`src/rtl/mem_pkg.sv`:
```
// Shared types for the DRAM port arbiter: FSM states, read-owner tags and line geometry.
package mem_pkg;

  localparam int LINE_BYTES = 16;

  typedef enum logic [2:0] {
    ST_IDLE    = 3'd0,
    ST_RD_REQ  = 3'd1,
    ST_RD_WAIT = 3'd2,
    ST_WR_REQ  = 3'd3,
    ST_WR_WAIT = 3'd4
  } arb_state_e;

  typedef enum logic {
    OWNER_I = 1'b0,
    OWNER_D = 1'b1
  } owner_e;

endpackage

```
`src/rtl/rr_arb2.sv`:
```
// Two-way round-robin pick between I-cache and D-cache read requests.
module rr_arb2
  import mem_pkg::*;
(
  input  logic   i_req,
  input  logic   d_req,
  input  owner_e last_owner,
  output logic   i_grant,
  output logic   d_grant
);

  // On a tie the owner not served last wins; otherwise the lone requester wins.
  always_comb begin
    i_grant = 1'b0;
    d_grant = 1'b0;
    if (i_req && d_req) begin
      if (last_owner == OWNER_I) begin
        d_grant = 1'b1;
      end else begin
        i_grant = 1'b1;
      end
    end else begin
      i_grant = i_req;
      d_grant = d_req;
    end
  end

endmodule

```
`src/rtl/dram_port_arbiter.sv`:
```
// Single-outstanding arbiter muxing I-cache reads, D-cache reads and D-cache
// writebacks onto one line-wide DRAM port.
module dram_port_arbiter
  import mem_pkg::*;
#(
  parameter int ADDR_W = 32,
  parameter int DATA_W = 128
) (
  input  logic              clk,
  input  logic              rst,
  input  logic              i_rreq_valid,
  output logic              i_rreq_ready,
  input  logic [ADDR_W-1:0] i_raddr,
  output logic              i_rrep_valid,
  output logic [DATA_W-1:0] i_rdata,
  input  logic              d_rreq_valid,
  output logic              d_rreq_ready,
  input  logic [ADDR_W-1:0] d_raddr,
  output logic              d_rrep_valid,
  output logic [DATA_W-1:0] d_rdata,
  input  logic              d_wreq_valid,
  output logic              d_wreq_ready,
  input  logic [ADDR_W-1:0] d_waddr,
  input  logic [DATA_W-1:0] d_wdata,
  output logic              d_wrep_valid,
  output logic              m_rreq_valid,
  input  logic              m_rreq_ready,
  output logic [ADDR_W-1:0] m_raddr,
  input  logic              m_rrep_valid,
  input  logic [DATA_W-1:0] m_rdata,
  output logic              m_wreq_valid,
  input  logic              m_wreq_ready,
  output logic [ADDR_W-1:0] m_waddr,
  output logic [DATA_W-1:0] m_wdata,
  input  logic              m_wrep_valid
);

  localparam logic [ADDR_W-1:0] LINE_MASK = ~ADDR_W'(LINE_BYTES - 1);

  arb_state_e        state_r;
  owner_e            last_rd_owner_r;
  owner_e            owner_r;
  logic [ADDR_W-1:0] addr_r;
  logic [DATA_W-1:0] wdata_r;
  logic              i_grant_s;
  logic              d_grant_s;
  logic              idle_s;
  logic              rd_reply_s;

  rr_arb2 u_rr_arb2 (
    .i_req      (i_rreq_valid),
    .d_req      (d_rreq_valid),
    .last_owner (last_rd_owner_r),
    .i_grant    (i_grant_s),
    .d_grant    (d_grant_s)
  );

  // Ready and reply strobes are gated by rst so nothing handshakes in the reset cycle.
  always_comb begin
    idle_s       = (state_r == ST_IDLE) && !rst;
    d_wreq_ready = idle_s && d_wreq_valid;
    i_rreq_ready = idle_s && !d_wreq_valid && i_grant_s;
    d_rreq_ready = idle_s && !d_wreq_valid && d_grant_s;
    m_rreq_valid = (state_r == ST_RD_REQ) && !rst;
    m_wreq_valid = (state_r == ST_WR_REQ) && !rst;
    rd_reply_s   = (state_r == ST_RD_WAIT) && m_rrep_valid && !rst;
    i_rrep_valid = rd_reply_s && (owner_r == OWNER_I);
    d_rrep_valid = rd_reply_s && (owner_r == OWNER_D);
    d_wrep_valid = (state_r == ST_WR_WAIT) && m_wrep_valid && !rst;
    i_rdata      = m_rdata;
    d_rdata      = m_rdata;
    m_raddr      = addr_r;
    m_waddr      = addr_r;
    m_wdata      = wdata_r;
  end

  // Transaction FSM; replies outside the matching WAIT state fall through unused.
  always_ff @(posedge clk) begin
    if (rst) begin
      state_r         <= ST_IDLE;
      last_rd_owner_r <= OWNER_I;
      owner_r         <= OWNER_I;
      addr_r          <= '0;
      wdata_r         <= '0;
    end else begin
      case (state_r)
        ST_IDLE: begin
          if (d_wreq_valid) begin
            addr_r  <= d_waddr & LINE_MASK;
            wdata_r <= d_wdata;
            state_r <= ST_WR_REQ;
          end else if (i_rreq_ready) begin
            addr_r          <= i_raddr & LINE_MASK;
            owner_r         <= OWNER_I;
            last_rd_owner_r <= OWNER_I;
            state_r         <= ST_RD_REQ;
          end else if (d_rreq_ready) begin
            addr_r          <= d_raddr & LINE_MASK;
            owner_r         <= OWNER_D;
            last_rd_owner_r <= OWNER_D;
            state_r         <= ST_RD_REQ;
          end else begin
            state_r <= ST_IDLE;
          end
        end
        ST_RD_REQ:  state_r <= m_rreq_ready ? ST_RD_WAIT : ST_RD_REQ;
        ST_RD_WAIT: state_r <= m_rrep_valid ? ST_IDLE : ST_RD_WAIT;
        ST_WR_REQ:  state_r <= m_wreq_ready ? ST_WR_WAIT : ST_WR_REQ;
        ST_WR_WAIT: state_r <= m_wrep_valid ? ST_IDLE : ST_WR_WAIT;
        default:    state_r <= ST_IDLE;
      endcase
    end
  end

endmodule

```
`config.mk`:
```
export PLATFORM = asap7
export DESIGN_NAME = dram_port_arbiter
export DESIGN_NICKNAME = d
export VERILOG_FILES = /design/src/rtl/mem_pkg.sv /design/src/rtl/rr_arb2.sv /design/src/rtl/dram_port_arbiter.sv
export SDC_FILE = /design/constraint.sdc
export NUM_CORES = 1
export LEC_CHECK = 0
export BUFFER_PORTS_ARGS = -buffer_cell BUFx2_ASAP7_75t_R
export CORE_AREA = 2 2 25.8 26
export CORNER = TC
export CTS_BUF_LIST = BUFx8_ASAP7_75t_R
export DETAILED_ROUTE_END_ITERATION = 12
export DIE_AREA = 0 0 27.8 28
export SYNTH_ARGS = -nofsm -noshare
export SYNTH_HDL_FRONTEND = slang
export SYNTH_HIERARCHICAL = 1
export SYNTH_MINIMUM_KEEP_SIZE = 0
export SYNTH_SLANG_ARGS = --single-unit
```
`constraint.sdc`:
```
# times in ps, capacitances in fF
create_clock -name clk -period 370 [get_ports clk]
set_clock_uncertainty 10 [all_clocks]
set_input_delay 55.5 -clock clk [delete_from_list [all_inputs] [get_ports clk]]
set_output_delay 55.5 -clock clk [all_outputs]
set_load 5 [all_outputs]
```
==> results of run 1 <==
[what timing repair did]
action,CTS,global route
hold buffers,5,21
gates resized for setup,3,1
pin swaps,0,0
setup endpoints to repair,2,1
hold endpoints to repair,5,21
[kinds of logic (layout without fill, tap and decap cells)]
kind of cell,count (synthesis),count (layout),synth area share (%)
AND/OR/NAND/NOR,210,210,15.64
buffers and inverters,530,653,27.73
other,1,8,0.03536
flip-flops,160,160,37.71
AO/OA/AOI/OAI,194,194,18.88
[per-layer routing]
layer,vias to the layer above,GRT usage [%],wire (um)
M1,3510,-,-
M2,4538,11.23,1318
M3,804,8.962,1413
M4,482,4.657,659
M5,198,3.913,437
M6,2,1.740,117
M7,-,0,0
[how the worst min path moves through the flow]
| stage | cells past startpoint | to | slack, ps |
|---|---|---|---|
| 2_1_floorplan | 2 | state_r[1] | 63 |
| 3_3_place_gp | 2 | m_raddr[19] | 56 |
| 3_5_place_dp | 2 | m_raddr[13] | 57 |
| 4_1_cts | 2 | m_wdata[10] | 0.1 |
| 5_1_grt | 2 | m_wdata[29] | -0.6 |
| 6_report | 2 | m_wdata[18] | 7 |
[area by class of cell]
cell class | instances | area [sq um]
tie cells | 8 | 0.3499
inverters | 167 | 7.407
multi-input cells | 404 | 42.76
well taps | 176 | 5.132
clock inverters | 12 | 1.298
fillers | 2361 | 422.7
flip-flops and latches | 160 | 46.69
repair buffers | 456 | 33.80
clock buffers | 18 | 3.149
[placed cells by master, fill, tap and decap left out]
cell type     instances
AO21x1                2
AO32x1               28
INVx4                 2
CKINVDCx6p67          1
BUFx8                18
BUFx3                13
INVx1               163
AOI21x1               2
OR3x1                 3
BUFx6f                5
BUFx2               438
TIELOx1               8
AO221x1              28
NAND2x1               2
AND2x4                1
NOR2x1                1
NOR3x2                1
INVx2                 5
NAND2x2               1
AND2x2                5
OR2x2               157
OA21x2                2
INVx6                 4
DFFHQNx2              2
OA211x2             132
DFFHQNx1            158
AND5x2                1
AND3x1                4
AND4x1               33
OR5x1                 1
INVx3                 4
[flip-flops by register name (all words and copies together) (netlist names)]
signal,cells
state_r,3
m_wdata,128
owner_r,1
m_raddr,28
[power by group through the flow]
stage	combinational, mW	sequential [mW]	clock, mW
2_1_floorplan	0.573	0.653	0
3_3_place_gp	0.593	0.657	0
3_5_place_dp	0.595	0.657	0
4_1_cts	0.599	0.639	0.400
5_1_grt	0.624	0.640	0.417
6_report	0.596	0.638	0.390
[critical path: stages (launching register included)]
cell	delay, ps
DFFHQNx1	85
INVx2	30
OR5x1	54
INVx3	17
BUFx2	32
==> flow_summary.json, run 1 <==
{
  "status": "completed",
  "cp_max_fo": 9,
  "regToRegEndpoint": "m_wdata[42]",
  "cp.required_ps": 305,
  "clkPwrFrac_pct": 24.0,
  "drc": 0,
  "p_sw_uw": 559.8,
  "rsz0062_at_grt": "false",
  "setup_ws_ps": 16.55,
  "hp-start": "d_wdata[18]",
  "p_int_mw": 1.064,
  "final.setup.tns_ps": 0,
  "dp_cells": 1345,
  "pre_cts_ws_ps": 41.30,
  "dieArea_sq_um": 778.4,
  "hold_path_class": "in2reg",
  "antenna_cells": 0,
  "synthTopCellsByArea": "DFFHQNx1, BUFx2, OA211x2",
  "cp.arrival_ps": 288,
  "start_kind": "flip-flop",
  "viasPerCell": 6.805,
  "grt_max_degree": 60,
  "finalHoldViolations": 0,
  "worst-r2r-setup-slack_ps": 60,
  "area.growth.synth_to_final_pct": 13.64,
  "async_flop_share_pct": 0,
  "drt.antenna.violating_nets": 0,
  "worst_r2r_path_depth": 5,
  "powerDensity_nw_per_um2": 11550,
  "ys_warn_count": 33,
  "io_pins": 817,
  "ir_worst_vdd_mv": 2.022,
  "drv_cap": 0,
  "core_area_sq_um": 563.3,
  "rr_startpoint": "state_r[1]",
  "criticalPathCategory": "reg2out",
  "grtUsageTotal_pct": 5.904,
  "synth.top_cells.by_count": "BUFx2, INVx1, DFFHQNx1",
  "clk_latency_ps": 67,
  "place_hpwl_um": 3107,
  "period_share_pct": 95.53,
  "cts_buffer_depth": 2,
  "whs_ps": 7.247,
  "first_iter_violations": 273,
  "crit_end": "i_rreq_ready",
  "sw_frac_of_total_pct": 34.47,
  "slew-limit-headroom_pct": 58.37,
  "finalSetupViolations": 0,
  "wire_per_inst_um": 2.817,
  "postPlaceCellArea_sq_um": 134.1,
  "ys_seq_elements": 160,
  "total_power_mw": 1.624,
  "synth_top_area_share_pct": 37.71,
  "setup.worst_path.end_class": "output port",
  "cts_made_buffers": 17,
  "grt_first_pass_wirelength_um": 5576,
  "cts_tree": "built",
  "yosysMostFrequentCell": "BUFx2",
  "instances_no_fill": 1401,
  "rows": 88,
  "synth_seq_area_share_pct": 37.71,
  "fp.dieH_um": 28,
  "maxClockFrequency_ghz": 2.829,
  "grt_overflow_total": 0,
  "h-tree-depth": 4,
  "post-route-min-period_ps": 353.5,
  "share_seq_of_total_power_pct": 39.3,
  "dr.pass1.iters": 4,
  "start_util_pct": 21.96,
  "drive_gt1_share_pct": 64.65,
  "leakagePower_nw": 122.9,
  "synth_cell_types": 25,
  "vias": 9534,
  "crit_start": "state_r[1]",
  "gp_congestion": 0.5613,
  "drv_slew": 0,
  "portBuffers": 412,
  "stdcell_area_sq_um": 140.6,
  "cts_setup_buffers": 0,
  "final_nets": 1575,
  "cts.sinks": 160,
  "avgSynthCellArea_sq_um": 0.1130,
  "tightest_slew_ps": 133.2,
  "grt_pass1_vias": 8841,
  "clockRootBuffer": "BUFx8",
  "combPwrFrac_pct": 36.7,
  "path_clk_slew_ps": 19,
  "ys.flop_type": "DFFHQNx1",
  "drt-total-wl_um": 3947,
  "yosys.area.top_type": "DFFHQNx1",
  "netlist_area_sq_um": 123.7,
  "post-route-util_pct": 24.96,
  "syn_inst": 1095,
  "die_w_um": 27.80
}
(Power assumes the default switching activity.)
==> run 2, diff against run 1 <==
CORE_AREA = 2 2 26 26.2   (was 2 2 25.8 26)
DIE_AREA = 0 0 28 28.2   (was 0 0 27.8 28)
==> run 2 against run 1 <==
Compared with the run above:
- sequential power down 0.6%
- sequential cell count did not move
- clock power grew 16%
- wire length increased by 1.9%
- critical path type unchanged
- total power up 5.3%
- hold slack gained 0.59 ps
- clock-buffer cell count decreased by 1
- maximum frequency shrank 0.43%
- non-clock buffer count rose by 109
- critical endpoint unchanged
==> flow_summary.json, run 2 (synthesized netlist as in run 1, its figures left out) <==
{
  "final_cell_mix": "BUFx2, INVx1, DFFHQNx1",
  "antenna_cells": 0,
  "tightest_slew_ps": 113.4,
  "start_kind": "flip-flop",
  "place_hpwl_um": 3102,
  "final_nets": 1684,
  "maxClockFrequency_ghz": 2.817,
  "cp_max_fo": 4,
  "viasPerCell": 6.611,
  "start_util_pct": 21.52,
  "area.growth.synth_to_final_pct": 22.12,
  "portBuffers": 412,
  "fp.dieH_um": 28.20,
  "grt_overflow_total": 0,
  "dp_cells": 1351,
  "cts_made_buffers": 17,
  "largest_reg_flops": 128,
  "drive_gt1_share_pct": 67.74,
  "path_clk_slew_ps": 22,
  "cts.sinks": 160,
  "dr_wl_m4_um": 585,
  "hold_path_class": "in2reg",
  "post-route-min-period_ps": 355.0,
  "cp_slowest_stage_delay_ps": 59,
  "core_area_sq_um": 574.8,
  "slew-limit-headroom_pct": 64.56,
  "finalHoldViolations": 0,
  "final.setup.tns_ps": 0,
  "stdcell_area_sq_um": 151.1,
  "grt_first_pass_wirelength_um": 5714,
  "rows": 89,
  "status": "completed",
  "grt_pass1_vias": 9343,
  "io_pins": 817,
  "wl_m3_um": 1527,
  "dieArea_sq_um": 789.6,
  "h-tree-depth": 4,
  "wl_m2_um": 1347,
  "postPlaceCellArea_sq_um": 134.7,
  "period_share_pct": 95.94,
  "vias": 10009,
  "wire_per_inst_um": 2.657,
  "instances_no_fill": 1514,
  "clockRootBuffer": "BUFx8",
  "gp_congestion": 0.5747,
  "nFillCells": 2467,
  "dr.pass1.iters": 4,
  "first_iter_violations": 168,
  "rsz0062_at_grt": "false",
  "final_common_cell": "BUFx2",
  "post-route-util_pct": 26.28,
  "leakagePower_nw": 133.0,
  "drv_cap": 0,
  "criticalPathCategory": "reg2out",
  "finalSetupViolations": 0,
  "grtUsageTotal_pct": 5.862,
  "grt_max_degree": 62,
  "ir_worst_vdd_mv": 2.423,
  "cts_tree": "built",
  "crit_start": "owner_r",
  "drt.antenna.violating_nets": 0,
  "drt-total-wl_um": 4022,
  "setup.worst_path.end_class": "output port",
  "powerDensity_nw_per_um2": 11320,
  "die_w_um": 28,
  "hp-start": "d_wdata[61]",
  "rr_startpoint": "owner_r",
  "crit_chain": "INVx2 > OA21x2 > INVx1 > OR5x2 > INVx3 > BUFx2",
  "drv_slew": 0,
  "cp.arrival_ps": 289,
  "cp.required_ps": 305,
  "clk_latency_ps": 74,
  "cp_slowest_cell": "DFFHQNx1",
  "drc": 0,
  "cts_buffer_depth": 2
}
run 2: changes by cell type in the layout (fill, tap and decap cells not counted), moves of 2 or more:
cell          delta
BUFx2           +97
BUFx3           +10
INVx6            -4
INVx8            +4
CKINVDCx10       +3
CKINVDCx6p67     +2
INVx2            -2
INVx4            -2
INVx5            +2
run 2: where the power goes:
group | internal, mW | total (mW) | switching, mW
combinational | 0.284 | 0.623 | 0.339
sequential | 0.615 | 0.634 | 0.0188
clock | 0.194 | 0.453 | 0.260
total | 1.09 | 1.71 | 0.617
run 2: what timing repair did:
| item | CTS | global route |
|---|---|---|
| setup buffers | 3 | 5 |
| hold endpoints to repair | 81 | 42 |
| pin swaps | 1 | 1 |
| hold buffers | 81 | 42 |
| gates resized for setup | 3 | 1 |
| setup endpoints to repair | 3 | 2 |
run 2: worst max-delay path, delay by kind of cell (launching register included):
kind | cells | cell delay [ps]
DFF | 1 | 59
and+or+nand+nor | 1 | 56
buffers and inverters | 4 | 72
AOI/OAI and AO/OA | 1 | 26
run 2: layer usage:
metal  share of wire, %  track usage [%]  up-vias
M1                    -                -     3730
M2                   33            11.12     4825
M3                   38            9.574      782
M4                   15            4.160      448
M5                   10            3.204      212
M6                  3.8            2.109       12
M7                0.025                0        -
run 2: metrics by stage:
stage / total power, mW / hold slack [ps] / setup slack (ps)
floorplan: 1.226 / 62.55 / 82.53
global placement: 1.253 / 56.23 / 50.43
detailed placement: 1.255 / 56.77 / 47.91
CTS: 1.720 / 0.003053 / 4.499
global route: 1.770 / 0.2988 / 0.8940
finish: 1.710 / 7.835 / 15.01
run 2: final timing paths:
check,endpoint,slack (ps),depth (start not counted)
min,m_wdata[61],8,2
min reg2reg,m_raddr[15],56,2
max reg2reg,m_raddr[27],55,7
max,i_rreq_ready,15,6
run 2: layout make-up:
cell class / instances / area [sq um] / area share (%)
Sequential cell: 160 / 46.69 / 30.90
Multi-Input combinational cell: 404 / 42.72 / 28.28
Timing Repair Buffer: 565 / 42.09 / 27.86
Inverter: 167 / 7.407 / 4.903
Tap cell: 178 / 5.190 / 3.436
Clock inverter: 15 / 3.660 / 2.422
Clock buffer: 17 / 2.974 / 1.969
Tie cell: 8 / 0.3499 / 0.2316
==> run 3, diff against run 2 <==
CORE_AREA = 1 1 27.2 27.4   (was 2 2 26 26.2)
DIE_AREA = 0 0 28.2 28.4   (was 0 0 28 28.2)
GPL_TIMING_DRIVEN = 0   (was not set)
==> run 3 against run 2 <==
Compared with the run above:
- wire length is 27% higher
- non-clock buffer count is 576 higher
- clock-buffer cell count stayed put
- hold slack worse by 0.74 ps
- die area is 1.4% higher
- sequential power hardly changed
- clock power is 5.1% lower
- register-to-register slack worse by 3 ps
- critical path type unchanged
==> flow_summary.json, run 3 (synthesized netlist as in run 1, its figures left out) <==
{
  "status": "completed",
  "postPlaceCellArea_sq_um": 179.8,
  "slew-limit-headroom_pct": 74.42,
  "grt_overflow_total": 0,
  "final_cell_mix": "BUFx2, INVx1, DFFHQNx1",
  "finalSetupViolations": 0,
  "drt-total-wl_um": 5096,
  "path_clk_slew_ps": 21,
  "largest_reg_flops": 128,
  "post-route-util_pct": 28.35,
  "grt_max_degree": 18,
  "start_kind": "flip-flop",
  "leakagePower_nw": 172.3,
  "h-tree-depth": 4,
  "cp_max_fo": 10,
  "final.setup.tns_ps": 0,
  "period_share_pct": 94.80,
  "vias": 12752,
  "cts.sinks": 160,
  "wl_m3_um": 2113,
  "cts_made_buffers": 17,
  "clk_latency_ps": 69,
  "area.growth.synth_to_final_pct": 56.87,
  "gp_congestion": 0.5835,
  "start_util_pct": 18.07,
  "dr.pass1.iters": 4,
  "grt_pass1_vias": 12506,
  "setup.worst_path.end_class": "output port",
  "maxClockFrequency_ghz": 2.851,
  "ir_worst_vdd_mv": 3.017,
  "antenna_cells": 0,
  "viasPerCell": 5.917,
  "cts_buffer_depth": 2,
  "rows": 97,
  "cp.arrival_ps": 285,
  "place_hpwl_um": 4295,
  "drv_cap": 0,
  "grtUsageTotal_pct": 7.252,
  "criticalPathCategory": "reg2out",
  "die_w_um": 28.20,
  "dieArea_sq_um": 800.9,
  "rsz0062_at_grt": "false",
  "stdcell_area_sq_um": 194.1,
  "wl_m2_um": 1727,
  "instances_no_fill": 2155,
  "post-route-min-period_ps": 350.8,
  "drv_slew": 0,
  "clockRootBuffer": "BUFx8",
  "whs_ps": 7.092,
  "portBuffers": 668,
  "drt.antenna.violating_nets": 0,
  "drc": 0,
  "drive_gt1_share_pct": 77.25,
  "grt_first_pass_wirelength_um": 7089,
  "worst-r2r-setup-slack_ps": 52,
  "dp_cells": 2013,
  "dr_wl_m4_um": 750,
  "final_nets": 2260,
  "cp.required_ps": 305,
  "tightest_slew_ps": 81.84,
  "hold_path_class": "in2reg",
  "final_common_cell": "BUFx2",
  "io_pins": 817,
  "cts_tree": "built",
  "wire_per_inst_um": 2.365,
  "fp.dieH_um": 28.40,
  "finalHoldViolations": 0,
  "powerDensity_nw_per_um2": 9738,
  "core_area_sq_um": 684.5,
  "first_iter_violations": 201
}
run 3: cell types whose count changed in the layout (fill, tap and decap cells not counted), sizes merged:
cell | previous run | this run
BUF | 582 | 1158
INV | 174 | 175
CKINVDC | 8 | 7
run 3: critical path, cell delays in order (launching register included):
cell,delay [ps]
DFFHQNx1,54
BUFx4f,27
AND4x2,48
BUFx4f,30
AND2x2,24
BUFx2,27
run 3: worst paths after layout:
check               start           end  cells after the start
max            state_r[1]  d_wreq_ready                      5
min          d_wdata[113]  m_wdata[113]                      2
max reg2reg       owner_r   m_raddr[29]                      9
min reg2reg   m_raddr[22]   m_raddr[22]                      2
run 3: per-stage QoR:
stage               power (mW)  setup WS, ps
CTS                      1.904         3.887
detailed placement       1.464         24.22
global placement         1.460         25.06
global route             1.953        0.6178
finish                   1.890         19.24
floorplan                1.226         82.53
run 3: area by class of cell:
type / count / area, sq um
Clock buffer: 17 / 2.974
Fill cell: 3138 / 490.4
Timing Repair Buffer: 778 / 56.75
Inverter: 167 / 7.377
Sequential cell: 160 / 46.66
Clock inverter: 15 / 3.164
Tie cell: 8 / 0.3499
Tap cell: 243 / 7.086
Multi-Input combinational cell: 404 / 42.72
Buffer: 363 / 26.99
run 3: metal layers:
| layer | share of wire, % | GRT usage (%) |
|---|---|---|
| M2 | 34 | 14.32 |
| M3 | 41 | 13.17 |
| M4 | 15 | 4.758 |
| M5 | 9.9 | 3.719 |
| M6 | 0 | 0 |
| M7 | 0 | 0 |
run 3: what timing repair did:
item                       4_1_cts  5_1_grt
setup buffers                    1        0
setup endpoints to repair        2        2
gates resized for setup          3        2
cloned                           0        0
hold endpoints to repair        77       32
pin swaps                        1        0
hold buffers                    77       32
run 3: where the power goes:
part / total, mW / internal, mW / switching [mW]
clock: 0.430 / 0.186 / 0.245
sequential: 0.634 / 0.615 / 0.0181
combinational: 0.826 / 0.372 / 0.454
total: 1.89 / 1.17 / 0.716
